## config.mk

```make
export PLATFORM = asap7
export DESIGN_NAME = wdog_window_timer
export DESIGN_NICKNAME = d
export VERILOG_FILES = /design/src/rtl/wdog_pkg.sv /design/src/rtl/sync2.sv /design/src/rtl/wdog_window_timer.sv
export SDC_FILE = /design/constraint.sdc
export NUM_CORES = 1
export LEC_CHECK = 0
export ABC_AREA = 1
export BUFFER_PORTS_ARGS = -buffer_cell BUFx3_ASAP7_75t_R
export CORE_UTILIZATION = 50
export CORNER = WC
export CTS_CLUSTER_SIZE = 28
export DETAILED_ROUTE_END_ITERATION = 16
export GPL_TIMING_DRIVEN = 0
export PLACE_DENSITY = 0.71
export SLEW_MARGIN = 20
export SYNTH_ARGS = -nofsm -noshare
export SYNTH_HDL_FRONTEND = slang
export SYNTH_SLANG_ARGS = --single-unit
```

## constraint.sdc

```tcl
# times in ps, capacitances in fF
create_clock -name clk -period 560 [get_ports clk]
set_input_delay 56 -clock clk [delete_from_list [all_inputs] [get_ports clk]]
set_output_delay 56 -clock clk [all_outputs]
set_load 0.5 [all_outputs]
```

## src/rtl/wdog_pkg.sv

```systemverilog
// Shared types for the windowed motor watchdog: FSM states and trip-cause codes.
package wdog_pkg;

  typedef enum logic [1:0] {
    IDLE = 2'd0,
    RUN  = 2'd1,
    TRIP = 2'd2
  } state_e;

  localparam logic [1:0] CAUSE_NONE    = 2'b00;
  localparam logic [1:0] CAUSE_TIMEOUT = 2'b01;
  localparam logic [1:0] CAUSE_EARLY   = 2'b10;

endpackage

```

## src/rtl/sync2.sv

```systemverilog
// Generic two-flop level synchroniser with synchronous active-low clear.
module sync2 #(
  parameter int W = 1
) (
  input  logic         clk,
  input  logic         resetn,
  input  logic [W-1:0] d,
  output logic [W-1:0] q
);

  logic [W-1:0] s1_q;
  logic [W-1:0] s2_q;

  always_ff @(posedge clk) begin
    if (!resetn) begin
      s1_q <= '0;
      s2_q <= '0;
    end else begin
      s1_q <= d;
      s2_q <= s1_q;
    end
  end

  assign q = s2_q;

endmodule

```

## src/rtl/wdog_window_timer.sv

```systemverilog
// Windowed motor watchdog: counts prescaled ticks in RUN, trips on timeout or early kick,
// latches the cause and gates the motor enable until the trip is cleared.
module wdog_window_timer
  import wdog_pkg::*;
#(
  parameter int              CNTW      = 16,
  parameter int              WINDOW_EN = 1,
  parameter logic [CNTW-1:0] TO_RST    = {CNTW{1'b1}},
  parameter logic [CNTW-1:0] WIN_RST   = '0
) (
  input  logic            clk,
  input  logic            resetn,
  input  logic            cein,
  input  logic            enable,
  input  logic            wdogdis,
  input  logic            kick,
  input  logic            clrtrip,
  input  logic            timeoutld,
  input  logic            windowld,
  input  logic [CNTW-1:0] wrtdata,
  output logic            motorenaint,
  output logic            wdtripce,
  output logic            tripped,
  output logic [1:0]      tripcause,
  output logic [CNTW-1:0] count
);

  state_e          state_q, state_d;
  logic [CNTW-1:0] count_q, count_d;
  logic [CNTW-1:0] timeout_q, timeout_d;
  logic [CNTW-1:0] window_q, window_d;
  logic            tripped_q, tripped_d;
  logic [1:0]      cause_q, cause_d;
  logic            wdtripce_q, wdtripce_d;
  logic            motorena_q, motorena_d;
  logic            wdogdis_s;
  logic            early_kick;
  logic            regs_unlocked;

  sync2 #(.W(1)) u_dis_sync (
    .clk    (clk),
    .resetn (resetn),
    .d      (wdogdis),
    .q      (wdogdis_s)
  );

  assign early_kick    = (WINDOW_EN != 0) && (count_q < window_q);
  assign regs_unlocked = (state_q != RUN);

  always_comb begin
    state_d    = state_q;
    count_d    = count_q;
    tripped_d  = tripped_q;
    cause_d    = cause_q;
    wdtripce_d = 1'b0;
    case (state_q)
      IDLE: begin
        count_d = '0;
        if (enable && !wdogdis_s) state_d = RUN;
      end
      RUN: begin
        if (!enable || wdogdis_s) begin
          state_d = IDLE;
          count_d = '0;
        end else if (kick) begin
          if (early_kick) begin
            state_d    = TRIP;
            tripped_d  = 1'b1;
            cause_d    = CAUSE_EARLY;
            wdtripce_d = 1'b1;
          end else begin
            count_d = '0;
          end
        end else if (cein) begin
          // Trip on equality before incrementing, so the counter can never wrap.
          if (count_q == timeout_q) begin
            state_d    = TRIP;
            tripped_d  = 1'b1;
            cause_d    = CAUSE_TIMEOUT;
            wdtripce_d = 1'b1;
          end else begin
            count_d = count_q + CNTW'(1);
          end
        end
      end
      TRIP: begin
        if (clrtrip) begin
          state_d   = IDLE;
          count_d   = '0;
          tripped_d = 1'b0;
          cause_d   = CAUSE_NONE;
        end
      end
      default: begin
        state_d = IDLE;
        count_d = '0;
      end
    endcase
  end

  // Limit registers are frozen while the motor runs.
  assign timeout_d  = (timeoutld && regs_unlocked) ? wrtdata : timeout_q;
  assign window_d   = (windowld && regs_unlocked) ? wrtdata : window_q;
  assign motorena_d = enable && (state_d != TRIP);

  always_ff @(posedge clk) begin
    if (!resetn) begin
      state_q    <= IDLE;
      count_q    <= '0;
      timeout_q  <= TO_RST;
      window_q   <= WIN_RST;
      tripped_q  <= 1'b0;
      cause_q    <= CAUSE_NONE;
      wdtripce_q <= 1'b0;
      motorena_q <= 1'b0;
    end else begin
      state_q    <= state_d;
      count_q    <= count_d;
      timeout_q  <= timeout_d;
      window_q   <= window_d;
      tripped_q  <= tripped_d;
      cause_q    <= cause_d;
      wdtripce_q <= wdtripce_d;
      motorena_q <= motorena_d;
    end
  end

  assign motorenaint = motorena_q;
  assign wdtripce    = wdtripce_q;
  assign tripped     = tripped_q;
  assign tripcause   = cause_q;
  assign count       = count_q;

endmodule
```

==> impl_metrics.csv, run 1 <==
group,metric,value,unit
run_status,status,"finished, final reports clean",
yosys,syn_area_per_cell,0.123,µm²
yosys,synth_area,57.2,µm²
routing,ant_nets,0,
min_path,hold_class,"in2reg",
critical_path,worstRegToRegCells,12,
die,top_level_ports,46,
routing,drt_iter0_drc,84,
clock_network,htreeDepth,3,
routing,routed_via_density,6.22,
timing,fin_skew,5.96,ps
yosys,ys_types,35,
critical_path,critPathArrivalTime,563,ps
critical_path,endpoint_kind,"flop",
yosys,ys_top_cells_by_area,"DFFHQNx1 (29%), NAND2x1 (8.9%), AO21x1 (6.3%), AOI21x1 (5.9%), NOR2x1 (5.0%)",
routing,firstDrtPassIters,3,
min_path,holdPathStages,3,
timing,slew_viol_final,0,
die,die_area,161,µm²
finish,antenna_cells,0,
finish,multi_input_area,33.6,µm²
clock_network,tritoncts,"done",
routing,wire_per_inst,1.72,µm
routing,dr_wl_m3,502,µm
global_route,grtUsageTotal,0.0825,
clock_network,cts_buffer_depth,2,
clock_network,cts_resized,0,
die,coreArea,112,µm²
routing,wl_m2,439,µm
critical_path,cp_max_fo,10,
yosys,ys_warn_count,1,
finish,fillers,610,
global_route,grt_max_degree,11,
clock_network,cts_made_buffers,9,
finish,finalNonFillerCells,604,
finish,area_growth,15.3,%
finish,nets,546,
routing,via_count,3755,
critical_path,crit_required,627,ps
placement,io_buffers,45,
power,ir_drop,2.45,mV
clock_network,clock_sinks,57,
timing,max_freq,2020,MHz
flow_run,maxCapViolations,0,
yosys,syn_inst,464,
clock_network,clkTransAtPathRegs,31,ps
critical_path,crit_type,"reg2reg",
routing,drc_errors,0,
placement,placedCellCount,587,
yosys,syn-num-nets,489,
global_route,grt_pass1_wl,1.73,mm
yosys,yosysSeqAreaShare,0.290,
placement,dpl_cell_area,63.5,µm²
die,die_height,12.7,µm
timing,min_period,496,ps
routing,routed_wl,1.04,mm
timing,rsz0062_at_grt,"no",
timing,tightest_slew,102,ps
finish,fin_area,66.0,µm²
timing,post-route-period-util,0.886,
timing,relSlewSlack,0.681,
placement,gp_congestion,0.546,
clock_network,clk_latency,88,ps
finish,drive_above_1_share,0.371,
global_route,grt_overflow,0,
timing,setup_tns,0,ps
placement,dp_hpwl,838,µm
power,p_per_area,3840,nW/µm²
yosys,synth_top_area_frac,0.290,
die,start_util,0.511,
timing,setup_viol,0,
clock_network,postCtsSetupRepairBufs,0,
global_route,grt_pass1_vias,3592,
clock_network,cts_root_buf,"BUFx4",
power,leakage,873,nW
routing,dr_wl_m4,67,µm
finish,seq_area,16.6,µm²
yosys,yosys.area.top_type,"DFFHQNx1",
yosys,ys_seq_elements,57,
timing,hold_viol_final,0,
die,rows,39,
critical_path,setup.worst_path.start_class,"flop",
die,fp.dieW,12.7,µm
metrics by stage:
step	setup WS [ps]	utilization	hold slack [ps]	power, mW
6_report	63.8	0.589	7.40	0.253
5_1_grt	40.6	0.589	4.89	0.260
3_5_place_dp	65.8	0.566	74.3	0.154
2_1_floorplan	112	-	65.6	0.145
3_3_place_gp	69.4	0.566	73.8	0.153
4_1_cts	60.7	0.589	5.32	0.254
flip-flops by register name, summed over array words and instances, names as in the netlist:
signal and count:
u_dis_sync.s1_q 1, state_q 2, timeout_q 16, motorenaint 1, count 16, wdtripce 1
u_dis_sync.q 1, window_q 16, tripped 1, tripcause 2
synthesized netlist by cell type, drive strengths merged:
master,instances
AND3,10
OR3,1
BUF,41
OA211,16
XNOR2,5
XOR2,30
AOI21,29
AO32,1
AOI22,1
NAND2,61
AND4,1
INV,68
DFFHQN,57
OAI21,14
OA21,11
MAJ,1
NOR3,9
NOR2,39
NAND3,14
AND2,13
AO21,41
AO22,1
logic make-up after synthesis:
group / after synthesis / share of synthesized area
flip-flops: 57 / 0.290
AO/OA/AOI/OAI: 114 / 0.209
XOR/XNOR: 35 / 0.101
adder cells (fa/ha/maj): 1 / 0.00229
AND/OR/NAND/NOR: 148 / 0.274
buffers and inverters: 109 / 0.123
power breakdown:
group | total (mW) | switching (mW) | internal, mW
logic | 0.0444 | 0.0215 | 0.0223
registers | 0.106 | 0.00508 | 0.100
clock network | 0.103 | 0.0363 | 0.0666
metal layers:
layer	track usage	up-vias	share of wire
M7	0	-	0
M2	0.193	2011	0.42
M1	-	1556	-
M4	0.0229	35	0.065
M3	0.166	153	0.48
M5	0.0204	0	0.025
M6	0	0	0
final cells by class:
| class | instances | share of cell area |
|---|---|---|
| inverter | 68 | 0.0497 |
| buffer | 41 | 0.0568 |
| clock inverter | 1 | 0.00110 |
| clock buffer | 15 | 0.0362 |
| multi-input combinational | 298 | 0.509 |
| timing repair buffer | 46 | 0.0608 |
| sequential | 57 | 0.252 |
| tap | 78 | 0.0345 |
repair_timing:
item                                   in CTS  in global routing
endpoints found under the hold margin       1                  0
setup endpoints to repair                   0                  0
hold buffers                                1                  0
worst paths after layout:
path	to	startpoint	slack, ps
setup reg to reg	count[10]	count[2]	64
hold reg to reg	u_dis_sync.q	u_dis_sync.s1_q	74
hold / removal	tripcause[1]	kick	7
setup / recovery	count[10]	count[2]	64
worst max-delay path, cell delays in order, from the launching register on:
cell	delay, ps
DFFHQNx1	120
INVx3	36
NAND2x1	32
INVx1	22
AOI21x1	23
OAI21x1	21
AOI21x1	25
NOR2x1	25
OAI21x1	37
AOI21x1	31
BUFx6f	40
AO21x1	45
NOR2x2	16
cell usage in the layout, fill, tap and decap left out, drive strengths merged:
master  netlist  layout
AO21         41      41
AND2         13      13
OA21         11      11
INV          68      69
NAND3        14      14
OAI21        14      14
NOR2         39      39
BUF          41     102
AND3         10      10
AOI21        29      29
OR3           1       1
XOR2         30      30
MAJ           1       1
NOR3          9       9
XNOR2         5       5
AO22          1       1
AOI22         1       1
NAND2        61      61
DFFHQN       57      57
AND4          1       1
AO32          1       1
OA211        16      16
(Power assumes the default switching activity.)
==> run 2, diff against run 1 <==
- ABC_AREA: 1 -> unset
- GPL_TIMING_DRIVEN: 0 -> unset
- PLACE_DENSITY: 0.71 -> 0.72
- clock period: 560 -> 590 ps (I/O delays scaled with it)
==> run 2 against run 1 <==
  * Die area down 14%
  * Combinational power down 35%
  * Core utilization down 0.50 points
  * Non-clock buffer count down 22
  * Worst setup slack worse by 48 ps
  * Flip-flop and latch count unchanged
  * Fmax down 14%
  * Synthesized cell count down 15%
  * Highest routed layer unchanged
  * Clock power down 46%
  * Sequential power down 8%
  * First-iteration DRC count down 4.8%
==> impl_metrics.csv, run 2 <==
group,metric,value,unit
run_status,status,"finished, final reports clean",
yosys,syn_inst,395,
die,start_util,0.521,
die,top_level_ports,46,
finish,mostFrequentLayoutCell,"DFFHQNx1",
routing,routed_via_density,7.04,
die,rows,35,
placement,gp_congestion,0.615,
yosys,ys_seq_elements,57,
timing,setup_tns,0,ps
critical_path,cpMostUsedCell,"OR5x1",
critical_path,reg2reg_to,"count[12]",
routing,wire_per_inst,1.94,µm
yosys,yosys.area.top_type,"DFFHQNx1",
global_route,grt_max_degree,46,
routing,drt_iter0_drc,80,
die,die_area,139,µm²
yosys,ys_types,35,
min_path,hp-start,"wrtdata[5]",
clock_network,clk_latency,92,ps
timing,slew_viol_final,0,
min_path,holdPathStages,2,
power,ir_drop,1.34,mV
routing,via_count,3577,
critical_path,worst-path-buf-inv,1,
yosys,synth_area,47.8,µm²
min_path,hold_path_end,"window_q[5]",
clock_network,htreeDepth,3,
timing,rsz0062_at_grt,"no",
critical_path,setup.worst_path.start_class,"flop",
die,die_height,11.8,µm
critical_path,cp_max_fo,17,
critical_path,path_cells,"INVx1, AO22x1, OR5x1, OR5x1, NAND2x1, AO21x2, AND3x1, OA21x2",
global_route,grtUsageTotal,0.0894,
routing,ant_nets,0,
global_route,grt_pass1_wl,1.59,mm
clock_network,clock_sinks,57,
finish,nets,459,
finish,drive_above_1_share,0.397,
critical_path,worstRegToRegCells,8,
yosys,synth_top_area_frac,0.348,
yosys,yosysSeqAreaShare,0.348,
min_path,hold_class,"in2reg",
yosys,syn_area_per_cell,0.121,µm²
power,p_per_area,3400,nW/µm²
critical_path,critPathSlowestCell,"DFFHQNx1",
critical_path,worst_path_largest_cell_delay,116,ps
critical_path,crit_required,659,ps
yosys,ys_top_cells_by_area,"DFFHQNx1 (35%), AO21x1 (9.0%), NAND2x1 (5.7%), BUFx2 (4.9%), OA211x2 (4.9%)",
placement,dp_hpwl,758,µm
yosys,syn-num-nets,420,
finish,area_growth,12.2,%
critical_path,critPathArrivalTime,644,ps
timing,max_freq,1740,MHz
die,coreArea,91.9,µm²
clock_network,cts_root_buf,"BUFx2",
routing,firstDrtPassIters,4,
global_route,grt_overflow,0,
clock_network,cts_made_buffers,9,
clock_network,clkTransAtPathRegs,48,ps
yosys,ys_warn_count,1,
yosys,synthTopCellsByCount,"DFFHQNx1 (57), AO21x1 (49), INVx1 (40)",
clock_network,tritoncts,"done",
power,leakage,704,nW
timing,hold_viol_final,0,
critical_path,r2r-start,"count[0]",
timing,hold_ws,8.59,ps
timing,post-route-period-util,0.973,
routing,drc_errors,0,
critical_path,r2r_slack,16,ps
clock_network,cts_buffer_depth,2,
timing,relSlewSlack,0.278,
placement,io_buffers,45,
timing,tightest_slew,231,ps
finish,antenna_cells,0,
global_route,grt_pass1_vias,3332,
die,fp.dieW,11.8,µm
timing,setup_viol,0,
yosys,async_reset_ff_frac,0,
timing,fin_skew,8.69,ps
yosys,synth.most_common_cell,"DFFHQNx1",
timing,min_period,574,ps
finish,final_cell_mix,"DFFHQNx1 (57), AO21x1 (49), BUFx3 (45)",
critical_path,crit_type,"reg2reg",
flow_run,maxCapViolations,0,
critical_path,endpoint_kind,"flop",
yosys,synthFlopType,"DFFHQNx1",
routing,routed_wl,983,µm
critical_path,critPathTopFamily,"simple AND/OR/NAND/NOR gates",
## run 2: kinds of logic after synthesis
group,count (synthesis),share of synthesized area
xor+xnor,16,0.0537
fa+ha+maj,3,0.00823
flops,57,0.348
compound gates,111,0.245
simple gates,128,0.245
buf+inv,80,0.101
## run 2: how the worst max path moves through the flow
stage / cells after the start / slack [ps] / end / from
2_1_floorplan: 9 / 34 / count[7] / count[3]
3_3_place_gp: 8 / 32 / count[9] / count[0]
3_5_place_dp: 8 / 21 / count[9] / count[0]
4_1_cts: 8 / 11 / count[9] / count[0]
5_1_grt: 8 / 3 / count[11] / count[0]
6_report: 8 / 16 / count[12] / count[0]
## run 2: through the flow
step                setup WS, ps  total power [mW]  cells  area (µm²)   util
global placement            31.6             0.130    491        52.2  0.569
floorplan                   34.3             0.126    395        47.8      -
CTS                         11.1             0.183    508        53.6  0.584
global route                2.51             0.188    508        53.7  0.584
detailed placement          21.0             0.130    491        52.2  0.569
finish                      15.8             0.182    508        53.7  0.584
## run 2: report_power, final
group          switching [mW]  total, mW  internal [mW]
clock network          0.0322     0.0558         0.0235
registers             0.00334     0.0977         0.0942
logic                  0.0131     0.0290         0.0153
## run 2: what timing repair did
action,CTS,global route
hold buffers,2,0
setup buffers,0,0
endpoints found under the hold margin,4,0
setup endpoints to repair,0,5
gates resized for setup,0,1
## run 2: routing by layer
layer / routed length (µm) / share of wire / GRT usage / vias to the layer above
M4: 90 / 0.092 / 0.0231 / 34
M2: 401 / 0.41 / 0.218 / 1895
M3: 459 / 0.47 / 0.170 / 215
M1: - / - / - / 1433
M5: 32 / 0.033 / 0.0248 / 0
M7: 0 / 0 / 0 / -
M6: 0 / 0 / 0 / 0
## run 2: area by class of cell
class / count / area, µm²
Fill cell: 520 / 38.2
Tap cell: 70 / 2.04
Sequential cell: 57 / 16.6
Clock inverter: 2 / 0.146
Timing Repair Buffer: 65 / 5.39
Clock buffer: 13 / 1.12
Multi-Input combinational cell: 258 / 26.4
Inverter: 43 / 1.92
==> run 3, diff against run 2 <==
- clock period: 590 -> 720 ps (I/O delays scaled with it)
==> run 3 against run 2 <==
  * Clock skew increased by 2.1 ps
  * Fmax decreased by 5.2%
  * Combinational power decreased by 19%
  * Worst hold slack improved by 13 ps
  * Global-route usage decreased by 0.35 points
  * Routed wire length decreased by 2.8%
  * Final area decreased by 1.3%
  * Sequential share of layout area increased by 0.41 points
  * Critical endpoint is now count[11]
  * Largest cell class unchanged
  * Highest routed layer unchanged
==> impl_metrics.csv, run 3 (synthesized netlist as in run 2, its figures left out) <==
group,metric,value,unit
critical_path,endpoint_kind,"flop",
global_route,grt_overflow,0,
clock_network,cts_made_buffers,9,
critical_path,cp_max_fo,19,
timing,rsz0062_at_grt,"no",
die,coreArea,91.9,µm²
timing,max_freq,1650,MHz
flow_run,maxCapViolations,0,
clock_network,htreeDepth,3,
clock_network,tritoncts,"done",
finish,mostFrequentLayoutCell,"DFFHQNx1",
critical_path,critPathSlowestCell,"DFFHQNx1",
critical_path,worst_path_largest_cell_delay,120,ps
clock_network,clkTransAtPathRegs,50,ps
die,rows,35,
clock_network,cts_root_buf,"BUFx2",
finish,nets,443,
finish,fillers,505,
timing,tightest_slew,233,ps
routing,via_count,3582,
placement,placedCellCount,475,
global_route,grtUsageTotal,0.0859,
placement,io_buffers,45,
clock_network,clk_latency,93,ps
min_path,hp-start,"wrtdata[13]",
global_route,grt_max_degree,46,
routing,wire_per_inst,1.95,µm
global_route,grt_pass1_vias,3315,
die,top_level_ports,46,
finish,final_cell_mix,"DFFHQNx1 (57), AO21x1 (49), BUFx3 (46)",
critical_path,worstRegToRegCells,8,
clock_network,cts_buffer_depth,2,
finish,drive_above_1_share,0.371,
timing,fin_skew,10.7,ps
critical_path,crit_required,807,ps
critical_path,crit_type,"reg2reg",
power,leakage,690,nW
critical_path,setup.worst_path.start_class,"flop",
clock_network,clock_sinks,57,
timing,setup_viol,0,
critical_path,critPathTopFamily,"simple AND/OR/NAND/NOR gates",
routing,ant_nets,0,
finish,antenna_cells,0,
die,die_height,11.8,µm
critical_path,critPathLaunch,"count[3]",
placement,dp_hpwl,718,µm
finish,finalNonFillerCells,491,
critical_path,reg2reg_to,"count[11]",
timing,hold_viol_final,0,
placement,gp_congestion,0.565,
global_route,grt_pass1_wl,1.53,mm
routing,firstDrtPassIters,4,
min_path,hold_path_end,"window_q[13]",
power,totalPowerFinal,0.164,mW
routing,routed_via_density,7.30,
run_status,status,"finished, final reports clean",
power,ir_drop,1.50,mV
die,die_area,139,µm²
clock_network,postCtsSetupRepairBufs,0,
timing,post-route-period-util,0.841,
critical_path,critPathArrivalTime,693,ps
power,p_per_area,3100,nW/µm²
timing,min_period,606,ps
timing,relSlewSlack,0.271,
critical_path,r2r-start,"count[3]",
die,start_util,0.521,
min_path,hold_class,"in2reg",
min_path,holdPathStages,2,
die,fp.dieW,11.8,µm
timing,slew_viol_final,0,
routing,routed_wl,955,µm
routing,drc_errors,0,
finish,area_growth,10.7,%
timing,setup_tns,0,ps
critical_path,path_cells,"XOR2x2, OR4x1, OR5x1, OR5x1, AND3x1, AND3x1, AO21x1, OA21x2",
finish,fin_area,53.0,µm²
routing,drt_iter0_drc,71,
critical_path,worst-path-buf-inv,0,
placement,dpl_cell_area,51.1,µm²
critical_path,r2r_slack,114,ps
[run 3: cell count changes in the layout (fill, tap and decap cells not counted)]
cell | before | now
BUFx2 | 31 | 12
BUFx3 | 45 | 46
BUFx10 | 1 | 2
BUFx4f | 1 | 2
AND3x2 | 1 | 0
AND3x1 | 23 | 24
BUFx24 | 0 | 1
INVx3 | 2 | 0
[run 3: area by class of cell]
class | count | area [µm²] | share of cell area
clock buffers | 14 | 1.74 | 0.0328
inverters | 43 | 1.92 | 0.0363
multi-input cells | 258 | 26.4 | 0.498
flip-flops and latches | 57 | 16.6 | 0.314
well taps | 70 | 2.04 | 0.0385
repair buffers | 49 | 4.24 | 0.0801
[run 3: per-stage QoR]
step / hold slack, ps / setup WS (ps) / util
3_3_place_gp: 72.0 / 134 / 0.556
4_1_cts: 20.8 / 123 / 0.577
5_1_grt: 15.6 / 101 / 0.577
2_1_floorplan: 71.7 / 164 / -
3_5_place_dp: 72.7 / 125 / 0.556
6_report: 21.1 / 114 / 0.577
[run 3: worst max path at each step]
stage	cells after the start	end	slack (ps)
after floorplan	9	count[7]	164
after global placement	8	count[9]	134
after detailed placement	8	count[11]	125
after CTS	8	count[12]	123
after global routing	8	count[11]	101
final	8	count[11]	114
[run 3: where the power goes]
part           switching, mW  leakage (nW)  internal, mW
combinational         0.0107           496        0.0124
clock                 0.0267          30.6        0.0336
sequential           0.00270           163        0.0772
[run 3: layer usage]
| metal | global-route usage | up-vias | wire [µm] |
|---|---|---|---|
| M1 | - | 1400 | - |
| M2 | 0.200 | 1922 | 393 |
| M3 | 0.167 | 221 | 439 |
| M4 | 0.0231 | 39 | 85 |
| M5 | 0.0297 | 0 | 36 |
| M6 | 0 | 0 | 0 |
| M7 | 0 | - | 0 |
[run 3: what timing repair did]
action                    CTS  global route
resized for setup           0             0
hold endpoints to repair    2             0
hold buffers                2             0
